### src/rtl/debug_ctrl_pkg.sv
// Shared encodings for the debug run-control sequencer: command codes,
// run-control states and the helper mapping a start command to its state.
package debug_ctrl_pkg;

  typedef enum logic [2:0] {
    CMD_NOP     = 3'd0,
    CMD_HALT    = 3'd1,
    CMD_RUN     = 3'd2,
    CMD_STEP_U  = 3'd3,
    CMD_STEP_N  = 3'd4,
    CMD_SET_BP  = 3'd5,
    CMD_CLR_BP  = 3'd6,
    CMD_CLR_CNT = 3'd7
  } cmd_t;

  typedef enum logic [1:0] {
    ST_HALT   = 2'd0,
    ST_RUN    = 2'd1,
    ST_STEP_U = 2'd2,
    ST_STEP_N = 2'd3
  } state_t;

  // State entered when a start command is accepted while halted.
  function automatic state_t start_state(input cmd_t cmd);
    case (cmd)
      CMD_STEP_U: return ST_STEP_U;
      CMD_STEP_N: return ST_STEP_N;
      default:    return ST_RUN;
    endcase
  endfunction

endpackage

### src/rtl/debug_bp_unit.sv
// Single hardware breakpoint on CP: address/enable registers written by
// SET_BP / CLR_BP and a full-width equality comparator.
module debug_bp_unit
  import debug_ctrl_pkg::*;
#(
  parameter int p_data_width = 16
) (
  input  logic                    clk,
  input  logic                    rst_n,
  input  logic                    cmd_valid,
  input  logic [2:0]              cmd,
  input  logic [p_data_width-1:0] cmd_data,
  input  logic [p_data_width-1:0] cp,
  output logic                    bp_match
);

  logic                    bp_en;
  logic [p_data_width-1:0] bp_addr;

  // Breakpoint registers: SET_BP arms and loads the address, CLR_BP disarms.
  always_ff @(posedge clk or negedge rst_n) begin
    if (!rst_n) begin
      bp_en   <= 1'b0;
      bp_addr <= '0;
    end else if (cmd_valid) begin
      if (cmd_t'(cmd) == CMD_SET_BP) begin
        bp_en   <= 1'b1;
        bp_addr <= cmd_data;
      end else if (cmd_t'(cmd) == CMD_CLR_BP) begin
        bp_en <= 1'b0;
      end
    end
  end

  assign bp_match = bp_en & (cp == bp_addr);

endmodule

### src/rtl/debug_ctrl.sv
// Debug run-control sequencer: owns the CPU clock enable and implements
// halt / run / micro-step / instruction-step, one CP breakpoint and an
// enabled-cycle counter. The breakpoint hardware is present only when the
// macro DEBUG_CTRL_BP_EN is defined; otherwise SET_BP/CLR_BP are rejected.
//
// Command channel: a command transfers on every cycle with
// i_w_cmd_valid=1; o_w_cmd_ready is constant 1, so there is no back-pressure.
module debug_ctrl
  import debug_ctrl_pkg::*;
#(
  parameter int p_data_width  = 16,
  parameter int p_step_width  = 8,
  parameter int p_count_width = 32
) (
  input  logic                     i_w_clk,
  input  logic                     i_w_reset,
  input  logic                     i_w_cmd_valid,
  output logic                     o_w_cmd_ready,
  input  logic [2:0]               i_w_cmd,
  input  logic [p_data_width-1:0]  i_w_cmd_data,
  input  logic [p_data_width-1:0]  i_w_cp,
  input  logic                     i_w_instr_boundary,
  output logic                     o_w_cpu_en,
  output logic                     o_w_halted,
  output logic                     o_w_bp_hit,
  output logic                     o_w_cmd_err,
  output logic [p_count_width-1:0] o_w_cycle_count,
  output logic [1:0]               o_w_state
);

  localparam logic [p_step_width-1:0]  STEP_ONE  = 1;
  localparam logic [p_count_width-1:0] COUNT_ONE = 1;
`ifdef DEBUG_CTRL_BP_EN
  localparam logic BP_PRESENT = 1'b1;
`else
  localparam logic BP_PRESENT = 1'b0;
`endif

  state_t                   state, state_nxt;
  logic                     skip, skip_nxt;
  logic [p_step_width-1:0]  remaining, remaining_nxt;
  logic [p_step_width-1:0]  step_n;
  logic                     bp_hit, bp_hit_nxt;
  logic                     cmd_err, cmd_err_nxt;
  logic [p_count_width-1:0] count;
  logic                     bp_match;
  logic                     stop;
  logic                     cpu_en;
  cmd_t                     cmd;

  assign cmd    = cmd_t'(i_w_cmd);
  assign step_n = i_w_cmd_data[p_step_width-1:0];

`ifdef DEBUG_CTRL_BP_EN
  debug_bp_unit #(
    .p_data_width(p_data_width)
  ) u_bp (
    .clk      (i_w_clk),
    .rst_n    (i_w_reset),
    .cmd_valid(i_w_cmd_valid),
    .cmd      (i_w_cmd),
    .cmd_data (i_w_cmd_data),
    .cp       (i_w_cp),
    .bp_match (bp_match)
  );
`else
  logic unused_bp_inputs;
  assign unused_bp_inputs = ^{i_w_cp, i_w_cmd_data};
  assign bp_match         = 1'b0;
`endif

  // Stop condition: evaluated at instruction boundaries, suppressed on the
  // instruction the CPU resumed from (skip).
  always_comb begin
    stop = 1'b0;
    case (state)
      ST_RUN:    stop = i_w_instr_boundary & bp_match & ~skip;
      ST_STEP_N: stop = i_w_instr_boundary & ~skip &
                        ((remaining == '0) | bp_match);
      default:   stop = 1'b0;
    endcase
  end

  assign cpu_en = (state != ST_HALT) & ~stop;

  // Next-state and bookkeeping; command decode last so HALT overrides all.
  always_comb begin
    state_nxt     = state;
    skip_nxt      = skip;
    remaining_nxt = remaining;
    bp_hit_nxt    = bp_hit;
    cmd_err_nxt   = 1'b0;

    if (cpu_en) skip_nxt = 1'b0;
    if (cpu_en && state == ST_STEP_N && i_w_instr_boundary && !skip &&
        remaining != '0)
      remaining_nxt = remaining - STEP_ONE;
    if (state == ST_STEP_U) state_nxt = ST_HALT;
    if (stop) begin
      state_nxt = ST_HALT;
      if (bp_match) bp_hit_nxt = 1'b1;
    end

    if (i_w_cmd_valid) begin
      case (cmd)
        CMD_HALT: state_nxt = ST_HALT;
        CMD_RUN, CMD_STEP_U, CMD_STEP_N: begin
          if (state == ST_HALT) begin
            state_nxt  = start_state(cmd);
            skip_nxt   = i_w_instr_boundary;
            bp_hit_nxt = 1'b0;
            if (cmd == CMD_STEP_N)
              remaining_nxt = (step_n == '0) ? '0 : step_n - STEP_ONE;
          end else begin
            cmd_err_nxt = 1'b1;
          end
        end
        CMD_SET_BP, CMD_CLR_BP: cmd_err_nxt = ~BP_PRESENT;
        default: ;
      endcase
    end
  end

  // Run-control state registers.
  always_ff @(posedge i_w_clk or negedge i_w_reset) begin
    if (!i_w_reset) begin
      state     <= ST_HALT;
      skip      <= 1'b0;
      remaining <= '0;
      bp_hit    <= 1'b0;
      cmd_err   <= 1'b0;
    end else begin
      state     <= state_nxt;
      skip      <= skip_nxt;
      remaining <= remaining_nxt;
      bp_hit    <= bp_hit_nxt;
      cmd_err   <= cmd_err_nxt;
    end
  end

  // Enabled-cycle counter; CLR_CNT wins over the increment.
  always_ff @(posedge i_w_clk or negedge i_w_reset) begin
    if (!i_w_reset)
      count <= '0;
    else if (i_w_cmd_valid && cmd == CMD_CLR_CNT)
      count <= '0;
    else if (cpu_en)
      count <= count + COUNT_ONE;
  end

  assign o_w_cmd_ready   = 1'b1;
  assign o_w_cpu_en      = cpu_en;
  assign o_w_halted      = (state == ST_HALT);
  assign o_w_bp_hit      = bp_hit & BP_PRESENT;
  assign o_w_cmd_err     = cmd_err;
  assign o_w_cycle_count = count;
  assign o_w_state       = state;

endmodule

### config.mk
export PLATFORM = asap7
export DESIGN_NAME = debug_ctrl
export DESIGN_NICKNAME = d
export VERILOG_FILES = /design/src/rtl/debug_ctrl_pkg.sv /design/src/rtl/debug_bp_unit.sv /design/src/rtl/debug_ctrl.sv
export SDC_FILE = /design/constraint.sdc
export NUM_CORES = 1
export LEC_CHECK = 0
export ABC_CLOCK_PERIOD_IN_PS = 420
export BUFFER_PORTS_ARGS = -buffer_cell BUFx2_ASAP7_75t_R
export CAP_MARGIN = 20
export CORE_AREA = 1.2 1.2 11.4 11.6
export CORNER = TC
export DETAILED_ROUTE_END_ITERATION = 7
export DIE_AREA = 0 0 12.6 12.8
export PLACE_DENSITY_LB_ADDON = 0.15
export SETUP_SLACK_MARGIN = 15.0
export SKIP_LAST_GASP = 1
export SLEW_MARGIN = 0
export SYNTH_ARGS = -nofsm -noshare
export SYNTH_HDL_FRONTEND = slang
export SYNTH_HIERARCHICAL = 1
export SYNTH_MINIMUM_KEEP_SIZE = 0
export SYNTH_SLANG_ARGS = --single-unit
### constraint.sdc
# times in ps, capacitances in fF
create_clock -name i_w_clk -period 420 [get_ports i_w_clk]
set_input_delay 126 -clock i_w_clk [delete_from_list [all_inputs] [get_ports i_w_clk]]
set_output_delay 126 -clock i_w_clk [all_outputs]
set_load 1 [all_outputs]
**Word-level counts from Yosys, hierarchy flattened**

Index checks and enable logic that the tools add are counted.

- $add $sub $neg: 3
- Equality and inequality tests: 9
- Muxes and demuxes: 22
- Bitwise operators: 5
- Reductions and logical operators: 14

Operator list:

| operator | count |
|---|---|
| $mux W32 | 2 |
| $mux W8 | 6 |
| $add A32 B1 Y32 const B | 1 |
| $logic_not A8 Y1 | 2 |
| $sub A8 B1 Y8 const B | 2 |
| $eq A3 B3 Y1 const B | 4 |
| $mux W2 | 4 |
| $pmux W2 S2 | 2 |
| $reduce_bool A8 Y1 | 1 |
| $mux W1 | 7 |
| $eq A3 B2 Y1 const B | 2 |
| $logic_and A1 B1 Y1 | 5 |
| $eq A2 B2 Y1 const B | 2 |
| $reduce_bool A2 Y1 | 2 |
| $and A1 B1 Y1 | 3 |
| $eq A3 B1 Y1 const B | 1 |
| $reduce_or A3 Y1 | 1 |
| $logic_not A2 Y1 | 1 |
| $not A1 Y1 | 2 |
| $pmux W1 S2 | 1 |
| $reduce_or A2 Y1 | 1 |
| $logic_not A1 Y1 | 1 |

- Bits in registers: 44
- Input bits: 39
- Output and inout port bits: 39
- Word-level logic and storage cells: 58

**Depth between registers and ports, before layout**

Gate-level depths: netlist of run 1.

- Depth in word-level cells: 15
- Depth in mapped cells: 6
- Mapped depth without buffers: 5

**Worst setup path before layout of run 1**

Ideal clock, no wire load.

- Path kind: register to output
- Start point: register remaining[0]
- End point: output port o_w_cpu_en
- Arrival time: 231.8 ps
- Required time: 294.0 ps
- Slack: 62.2 ps
- Stages on the path, launching flop included: 6
- Path buffers: 1
- Cell sequence: DFFASRHQNx1 -> AND5x2 -> AND5x1 -> OR2x2 -> BUFx2 -> INVx1

- Word-level cells in the longest chain between the ends: 5

RTL lines:

| item | RTL line | source |
|---|---|---|
| from (decl) | debug_ctrl.sv:41 | `logic [p_step_width-1:0] remaining, remaining_nxt;` |
| from (signal assigned) | debug_ctrl.sv:135 | `remaining <= remaining_nxt;` |
| $logic_not A8 Y1 | debug_ctrl.sv:79 | `((remaining == '0) \| bp_match);` |
| $and A1 B1 Y1 | debug_ctrl.sv:78 | `ST_STEP_N: stop = i_w_instr_boundary & ~skip &` |
| $mux W1 | debug_ctrl.sv:76 | `case (state)` |
| $not A1 Y1 | debug_ctrl.sv:84 | `assign cpu_en = (state != ST_HALT) & ~stop;` |
| $and A1 B1 Y1 | debug_ctrl.sv:84 |  |
| to (decl) | debug_ctrl.sv:23 | `output logic o_w_cpu_en,` |

No other way between the ends.

**Worst setup path in the final report of run 1**

- Start point: register remaining[1]
- End point: output port o_w_cpu_en

Same word-level chain as after synthesis.

==> impl_results.md, run 1 <==
- Status: complete, no violations
- M4 usage: 1.79%
- CTS tree: done
- Xor/xnor share of the synthesized area: 3.58%
- Post-synth ARST share: 100%
- Min Tclk post-route: 393 ps
- Top post-synthesis cells by area: DFFASRHQNx1, AND3x1, INVx1
- Yosys reg bits: 44
- Root Driver: BUFx2
- Pwr per Cell Area: 7690 nW/um^2
- Inserted Diodes: 0
- Initial Util: 39.8%
- H-tree depth: 2
- Fin crit share: 93.6%
- Share of layout cells above drive strength 1: 29.3%
- Fillcell total: 571
- Area of the die: 161 sq um
- Count leader, synth: INVx1
- Simple-gate share of the synthesized area: 32.3%
- Area of placed instances: 47.3 sq um
- Grt ovf: 0
- Synth cell count leaders: INVx1, DFFASRHQNx1, AND3x1
- DR vias: 3100
- Vias in the first global route: 2874
- Hold_buf cts: 0
- Hold Fails Final Rpt: 0
- RSZ-0062 raised after global routing: no
- Hold Worst Slack: 60.0 ps
- GRT M3 Usage: 12.2%
- Largest area contributor in the netlist: DFFASRHQNx1
- Placed insts: 456
- Final setup viols: 0
- First-pass GRT wire length: 1340 um
- Total core area: 101 sq um
- # rows: 37
- Final Instance Count excl. Fillers: 473
- First drt pass iteration count: 2
- Max-cap check violation count: 0
- Total design power: 0.379 mW
- Die H: 12.8 um
- Post-route ant nets: 0
- DRC: 0
- Worst slew margin: 36.9%
- WP data arrival: 267 ps
- Avg WL per Cell: 1.73 um
- Critical Path End Type: output pin
- Worst-Skew Late Latency: 57 ps
- Worst min-delay path class: reg2reg
- WP data required: 294 ps
- P_leak: 34.9 nW
- GRT busiest layer: M2
- Wl on M2: 341 um
- Clock skew: 6.83 ps
- Max Freq: 2540 MHz
- Final TNS setup: 0 ps
- Compound-cell area share of the yosys netlist: 15.0%
- Area Growth Syn to Fin: 22.1%
- Clock-pin slew on the worst setup and hold paths: 42 ps
- Final HPWL DP: 604 um
- PortBufs: 51
- Worst ir drop on vdd: 2710 uV
- M4 Wirelength: 64 um
- Netlist cell types: 31
- Post-synthesis sequential area ratio: 41.3%
- Largest family of logic cells by synthesized area: simple AND/OR/NAND/NOR gates
- Ys flop type: DFFASRHQNx1
- Crit Path Class: reg2out
- Largest net degree at the start of global routing: 45
- Via density: 6.55
- CP Cell Sequence: AND5x2 -> AND5x2 -> OR2x6 -> INVx1 -> BUFx2
- Final wirelength: 820 um
- Detailed router's first-iteration violation count: 75
- Post-Syn Area: 40.4 sq um
- Final slew viol count: 0
- Crit path max fanout: 2
- Design area: 49.3 sq um
- Die width: 12.6 um
- Final net count: 437
- CTS Buf Count: 5
- Slew @ Worst Pin: 202 ps
- Yosys top cell area share: 41.3%
- CTS max path bufs: 2
- Crit path max-delay cell type: DFFASRHQNx1
- Max stage delay on crit path: 70 ps
- Ports: 78
- CTS Sinks: 44
- Cells after Synth: 298
- Routed wl M3: 390 um
- Syn_area_per_cell: 0.135 sq um
- Syn. warnings: 32
- CP startpoint kind: register
- Total Routing Usage GR: 6.17%
- Gp weighted congestion: 0.559
- Global-route track usage on M2: 14.2%
- Most used cell, CP: AND5x2
- Adder-Cell Fraction of Synth Area: 0%
-- worst max-delay path, delay by kind of cell (launching register included) --
family	cells	cell delay, ps
simple gates	3	113
flops	1	70
buf+inv	2	26
-- cell type report --
| cell class | count | area (sq um) | share of cell area (%) |
|---|---|---|---|
| multi-input cells | 193 | 20.8 | 42.2 |
| flip-flops and latches | 44 | 16.7 | 33.9 |
| repair buffers | 62 | 4.68 | 9.50 |
| well taps | 74 | 2.16 | 4.38 |
| inverters | 46 | 2.01 | 4.08 |
| tie cells | 46 | 2.01 | 4.08 |
| clock buffers | 8 | 0.948 | 1.92 |
-- logic make-up (layout without fill, tap and decap cells) --
family	Yosys count	after routing
compound gates	50	50
xor+xnor	9	9
buf+inv	59	116
flops	44	44
other cells	2	46
simple gates	134	134
-- registers in the layout, summed over array words and instances (netlist names) --
register         count
skip                 1
o_w_state            2
remaining            8
o_w_cmd_err          1
o_w_cycle_count     32
-- per-stage QoR --
step                      setup slack [ps]  utilization, %
after floorplan                       62.2               -
after global placement                39.5            46.6
after detailed placement              39.3            46.6
after CTS                             20.4            48.2
after global routing                  18.8            48.6
final                                 26.9            48.6
-- path summary, 6_finish.rpt --
path / start / slack [ps] / cells past startpoint / to
worst max-delay path: remaining[1] / 27 / 5 / o_w_cpu_en
max in group asynchronous: i_w_reset / 274 / 1 / o_w_cycle_count[18]
min in group asynchronous: i_w_reset / 104 / 1 / o_w_cycle_count[26]
worst min-delay path: o_w_cycle_count[16] / 60 / 1 / o_w_cycle_count[16]
worst min register to register: o_w_cycle_count[16] / 60 / 1 / o_w_cycle_count[16]
worst max register to register: o_w_cycle_count[0] / 62 / 5 / o_w_cycle_count[29]
-- placed cells by master, fill, tap and decap left out, types with 7 or more instances in the layout --
cell type / instances
AOI211x1: 7
OR2x2: 11
XNOR2x2: 9
DFFASRHQNx1: 44
AO21x1: 11
OAI21x1: 12
OR4x1: 19
NAND2x1: 16
AND4x1: 7
AND3x1: 28
BUFx3: 11
OR3x1: 18
BUFx2: 56
INVx1: 46
TIEHIx1: 45
AND2x2: 10
OA21x2: 7
NOR2x1: 9
-- power by group --
part           internal, mW  switching (mW)  total, mW
Sequential            0.121          0.0263      0.147
Clock                0.0400          0.0402     0.0802
Combinational        0.0818          0.0697      0.152
Total                 0.243           0.136      0.379
-- timing repair --
item,in CTS,in global routing
setup buffers,7,2
cloned,0,0
endpoints found under the setup margin,1,1
resized for setup,1,1
pin swaps,1,0
-- layer usage --
layer | part of all wire [%] | up-vias
M1 | - | 1187
M2 | 42 | 1728
M3 | 48 | 157
M4 | 7.8 | 28
M5 | 2.9 | 0
M6 | 0 | 0
M7 | 0 | -
(Power assumes the default switching activity.)
==> run 2: changes to the inputs <==
Settings changed: CORE_AREA 1.2 1.2 11.4 11.6 to 1.2 1.2 10.7 10.9, DIE_AREA 0 0 12.6 12.8 to 0 0 11.9 12.1.
==> run 2 against run 1 <==
Critical path type unchanged; highest routed layer unchanged; sequential power about the same; cell count down 1.5%; register-to-register slack about the same; die area down 11%.
==> impl_results.md, run 2 (synthesis gave the netlist of run 1 again) <==
- DR vias: 2999 (-3.3%)
- CTS Sinks: 44 (unchanged)
- Detailed router's first-iteration violation count: 57 (-24%)
- Share of layout cells above drive strength 1: 28.8% (-0.54 points)
- Inserted Diodes: 0 (unchanged)
- Status: complete, no violations
- Die width: 11.9 um (-5.6%)
- Min Tclk post-route: 393 ps (-0.415 ps)
- Dpl ws: 41.0 ps (+1.73 ps)
- Most frequent cells in the layout: BUFx2, INVx1, TIEHIx1
- H-tree depth: 2 (unchanged)
- CP startpoint kind: register
- Final TNS setup: 0 ps (unchanged)
- Final wirelength: 775 um (-5.5%)
- Clock-pin slew on the worst setup and hold paths: 41 ps (-2 ps)
- Total Routing Usage GR: 6.57% (+0.40 points)
- WP data arrival: 267 ps (about the same)
- Design area: 48.7 sq um (-1.2%)
- # rows: 35 (-5.4%)
- Final net count: 434 (-0.69%)
- Max-cap check violation count: 0 (unchanged)
- Slew @ Worst Pin: 189 ps (-13.5 ps)
- Fillcell total: 542 (-5.1%)
- Total core area: 89.3 sq um (-12%)
- Final slew viol count: 0 (unchanged)
- Initial Util: 45.2% (+5.4 points)
- M4 usage: 2.29% (+0.51 points)
- GRT M3 Usage: 12.9% (+0.67 points)
- Largest net degree at the start of global routing: 45 (unchanged)
- First-pass GRT wire length: 1250 um (-6.5%)
- Hold Fails Final Rpt: 0 (unchanged)
- Final HPWL DP: 585 um (-3.3%)
- Avg WL per Cell: 1.66 um (-4.1%)
- Worst min-delay path class: reg2reg
- Placed insts: 452 (-0.88%)
- Area of placed instances: 47.2 sq um (-0.12%)
- Root Driver: BUFx2
- Ports: 78 (unchanged)
- Via density: 6.44 (-1.8%)
- Max FFs per register: 32 (unchanged)
- Crit Path Class: reg2out
- Global-route track usage on M2: 15.0% (+0.79 points)
- Most used cell, CP: AND5x2
- Crit path max fanout: 3 (+1)
- CTS Buf Count: 5 (unchanged)
- Die H: 12.1 um (-5.5%)
- Multi-input logic area: 20.8 sq um (unchanged)
- Sequential cell area: 16.7 sq um (unchanged)
- Worst ir drop on vdd: 2340 uV (-14%)
- Area Growth Syn to Fin: 20.7%
- CTS max path bufs: 2 (unchanged)
- Worst slew margin: 41.1% (+4.2 points)
- Final Instance Count excl. Fillers: 466 (-1.5%)
- Clock skew: 6.66 ps (-0.172 ps)
- Vias in the first global route: 2787 (-3.0%)
- Setup WS post-layout: 27.3 ps (+0.415 ps)
- Worst-Skew Late Latency: 56 ps (about the same)
- Final setup viols: 0 (unchanged)
- CTS tree: done
- Gp weighted congestion: 0.540 (-3.4%)
- Hold Worst Slack: 59.6 ps (-0.398 ps)
- Post-route ant nets: 0 (unchanged)
- Critical Path End Type: output pin
- Reg-to-reg slack, setup: 61 ps (about the same)
- DRC: 0 (unchanged)
- Commonest non-fill, non-tap cell in the layout: BUFx2
- Hold_buf cts: 0 (unchanged)
- Crit path max-delay cell type: DFFASRHQNx1
- PortBufs: 51 (unchanged)
- Area of the die: 144 sq um (-11%)
- Max Freq: 2550 MHz (+0.11%)
- WP data required: 294 ps (about the same)
- First drt pass iteration count: 3 (+1)
- Grt ovf: 0 (unchanged)
- Pwr per Cell Area: 7330 nW/um^2 (-4.7%)
- RSZ-0062 raised after global routing: no
- GRT busiest layer: M2
- Max stage delay on crit path: 73 ps (+3 ps)
- Fin crit share: 93.5% (-0.099 points)
- CP Cell Sequence: AND5x2 -> AND5x2 -> OR2x6 -> INVx1 -> BUFx2
- P_leak: 34.2 nW (-1.8%)
[run 2: cell types whose count changed in the layout (fill, tap and decap cells not counted), sizes merged]
cell,before,now
BUF,70,66
INV,46,47
[run 2: layer usage]
metal / wire (um) / up-vias / part of all wire, %
M5: 23 / 0 / 3.0
M2: 300 / 1639 / 39
M1: - / 1181 / -
M7: 0 / - / 0
M6: 0 / 0 / 0
M3: 373 / 154 / 48
M4: 77 / 25 / 9.9
[run 2: timing repair]
| action | 4_1_cts | 5_1_grt |
|---|---|---|
| pin swaps | 1 | 0 |
| setup buffers | 5 | 1 |
| gates resized for setup | 1 | 1 |
| setup endpoints to repair | 1 | 1 |
| gates cloned | 0 | 0 |
[run 2: cell type report]
cell class | instances | share of cell area (%)
Tap cell | 70 | 4.19
Sequential cell | 44 | 34.3
Clock inverter | 1 | 0.180
Inverter | 46 | 4.13
Timing Repair Buffer | 59 | 9.19
Clock buffer | 7 | 1.26
Multi-Input combinational cell | 193 | 42.7
Tie cell | 46 | 4.13
[run 2: final timing paths]
path,from,to,cells after the start
max,remaining[4],o_w_cpu_en,5
max in group asynchronous,i_w_reset,o_w_cycle_count[20],1
max reg2reg,o_w_cycle_count[0],o_w_cycle_count[29],5
min reg2reg,o_w_cycle_count[16],o_w_cycle_count[16],1
min,o_w_cycle_count[16],o_w_cycle_count[16],1
min in group asynchronous,i_w_reset,o_w_cycle_count[2],1
[run 2: worst max-delay path, delay by kind of cell, from the launching register on]
kind                   cells  cell delay (ps)
and+or+nand+nor            3              113
DFF                        1               73
buffers and inverters      2               26
[run 2: through the flow]
stage	total power, mW	utilization (%)
finish	0.357	54.5
CTS	0.357	54.2
global placement	0.281	52.9
global route	0.372	54.5
floorplan	0.251	-
detailed placement	0.282	52.9
[run 2: where the power goes]
group / switching, mW / leakage (nW) / internal, mW
Combinational: 0.0664 / 26.8 / 0.0776
Sequential: 0.0278 / 6.70 / 0.121
Clock: 0.0405 / 0.750 / 0.0236
==> run 3: changes to the inputs <==
Settings changed: BUFFER_PORTS_ARGS -buffer_cell BUFx2_ASAP7_75t_R to -buffer_cell BUFx4_ASAP7_75t_R.
==> run 3 against run 2 <==
Highest routed layer unchanged; global-route usage up 0.16 points; die area unchanged; largest cell class unchanged; design area increased by 4.1%; clock power increased by 21%; critical endpoint unchanged; clock skew up 0.89 ps.
==> impl_results.md, run 3 (synthesis gave the netlist of run 1 again) <==
- CTS Sinks: 44 (unchanged)
- Crit path max fanout: 5 (+2)
- Total Routing Usage GR: 6.72% (+0.16 points)
- Placed insts: 452 (unchanged)
- M4 usage: 2.24% (-0.057 points)
- Global-route track usage on M2: 14.9% (-0.10 points)
- GRT busiest layer: M2
- CP startpoint kind: register
- Hold path start: o_w_cycle_count[16]
- Worst min-delay path class: reg2reg
- Status: complete, no violations
- Post-route ant nets: 0 (unchanged)
- Min Tclk post-route: 395 ps (+2.37 ps)
- M4 Wirelength: 71 um (-7.8%)
- Fin crit share: 94.1% (+0.56 points)
- Area Growth Syn to Fin: 25.6%
- Worst slew margin: 60.8% (+20 points)
- Inserted Diodes: 0 (unchanged)
- Ports: 78 (unchanged)
- Grt ovf: 0 (unchanged)
- CTS tree: done
- Root Driver: BUFx2
- Avg WL per Cell: 1.68 um (+1.0%)
- Initial Util: 45.2% (unchanged)
- Cells on worst reg2reg path: 5 (unchanged)
- Max FFs per register: 32 (unchanged)
- First-pass GRT wire length: 1280 um (+1.8%)
- Final Instance Count excl. Fillers: 469 (+0.64%)
- Slew @ Worst Pin: 126 ps (-63.0 ps)
- WP data required: 294 ps (about the same)
- Via density: 6.52 (+1.3%)
- PortBufs: 51 (unchanged)
- Clock skew: 7.55 ps (+0.889 ps)
- Fillcell total: 539 (-0.55%)
- Crit Path Class: reg2out
- Vias in the first global route: 2871 (+3.0%)
- Final wirelength: 788 um (+1.7%)
- Detailed router's first-iteration violation count: 82 (+44%)
- Gp weighted congestion: 0.539 (about the same)
- Pwr per Cell Area: 7650 nW/um^2 (+4.3%)
- CTS max path bufs: 2 (unchanged)
- P_leak: 38.9 nW (+14%)
- H-tree depth: 2 (unchanged)
- Hold Path Stages: 1 (unchanged)
- First drt pass iteration count: 3 (unchanged)
- Worst ir drop on vdd: 3380 uV (+45%)
- Die H: 12.1 um (unchanged)
- Clock-pin slew on the worst setup and hold paths: 48 ps (+7 ps)
- Commonest non-fill, non-tap cell in the layout: BUFx4
- WP data arrival: 269 ps (+2 ps)
- Final net count: 437 (+0.69%)
- Final slew viol count: 0 (unchanged)
- Hold_buf cts: 0 (unchanged)
- Final HPWL DP: 597 um (+2.1%)
- Final TNS setup: 0 ps (unchanged)
- Wl on M2: 305 um (+1.7%)
- Max Freq: 2530 MHz (-0.60%)
- Critical Path End Type: output pin
- DR vias: 3058 (+2.0%)
- Crit path from: remaining[5]
- GRT M3 Usage: 13.6% (+0.67 points)
- Total design power: 0.388 mW (+8.6%)
- CTS Buf Count: 5 (unchanged)
- Die width: 11.9 um (unchanged)
- Max-cap check violation count: 0 (unchanged)
- Share of layout cells above drive strength 1: 29.3% (+0.54 points)
- # rows: 35 (unchanged)
- RSZ-0062 raised after global routing: no
- Final setup viols: 0 (unchanged)
- Worst-Skew Late Latency: 59 ps (+2 ps)
- DRC: 0 (unchanged)
- Routed wl M3: 386 um (+3.5%)
- Hold Worst Slack: 60.3 ps (+0.701 ps)
- Core Util, Final: 56.8% (+2.2 points)
- Critical R2R Launch: o_w_cycle_count[0]
- Area of the die: 144 sq um (unchanged)
- Total core area: 89.3 sq um (unchanged)
- Hold Fails Final Rpt: 0 (unchanged)
- Largest net degree at the start of global routing: 45 (unchanged)
- Most frequent cells in the layout: BUFx4, INVx1, TIEHIx1
==> run 3: final cells by class <==
cell class                      count  area [sq um]  area share, %
Clock buffer                        7         0.773           1.52
Tap cell                           70          2.04           4.03
Timing Repair Buffer               62          6.23           12.3
Clock inverter                      1         0.102          0.201
Tie cell                           46          2.01           3.97
Inverter                           46          2.01           3.97
Multi-Input combinational cell    193          20.8           41.1
Sequential cell                    44          16.7           32.9
==> run 3: what timing repair did <==
action                                  in CTS  in global routing
endpoints found under the setup margin       1                  1
setup buffers                                6                  3
pin swaps                                    1                  1
resized for setup                            2                  1
hold endpoints to repair                     0                  0
==> run 3: per-layer routing <==
metal,share of wire (%),vias to the layer above
M1,-,1187
M2,39,1706
M3,49,140
M4,9.0,25
M5,3.2,0
M6,0,0
M7,0,-
==> run 3: worst max-delay path, cell delays in order, from the launching register on <==
cell,delay [ps]
DFFASRHQNx1,80
AND3x1,34
AND5x2,43
OR2x6,23
INVx1,7
BUFx4,25
==> run 3: final timing paths <==
path	slack, ps	end
hold reg to reg	60	o_w_cycle_count[16]
max in group asynchronous	303	skip
min in group asynchronous	78	o_w_cycle_count[2]
hold / removal	60	o_w_cycle_count[16]
setup reg to reg	60	o_w_cycle_count[29]
setup / recovery	25	o_w_cpu_en
==> run 3: where the power goes <==
part | leakage, nW | internal (mW) | switching (mW)
clock | 1.08 | 0.0337 | 0.0439
combinational | 31.1 | 0.0931 | 0.0695
sequential | 6.70 | 0.121 | 0.0265
total | 38.9 | 0.248 | 0.140
==> run 3: through the flow <==
stage / setup WS (ps) / cell area (sq um)
final: 24.9 / 50.7
after global routing: 16.1 / 50.7
after CTS: 17.9 / 50.4
after detailed placement: 31.8 / 48.7
after global placement: 31.8 / 48.7
after floorplan: 62.2 / 42.3
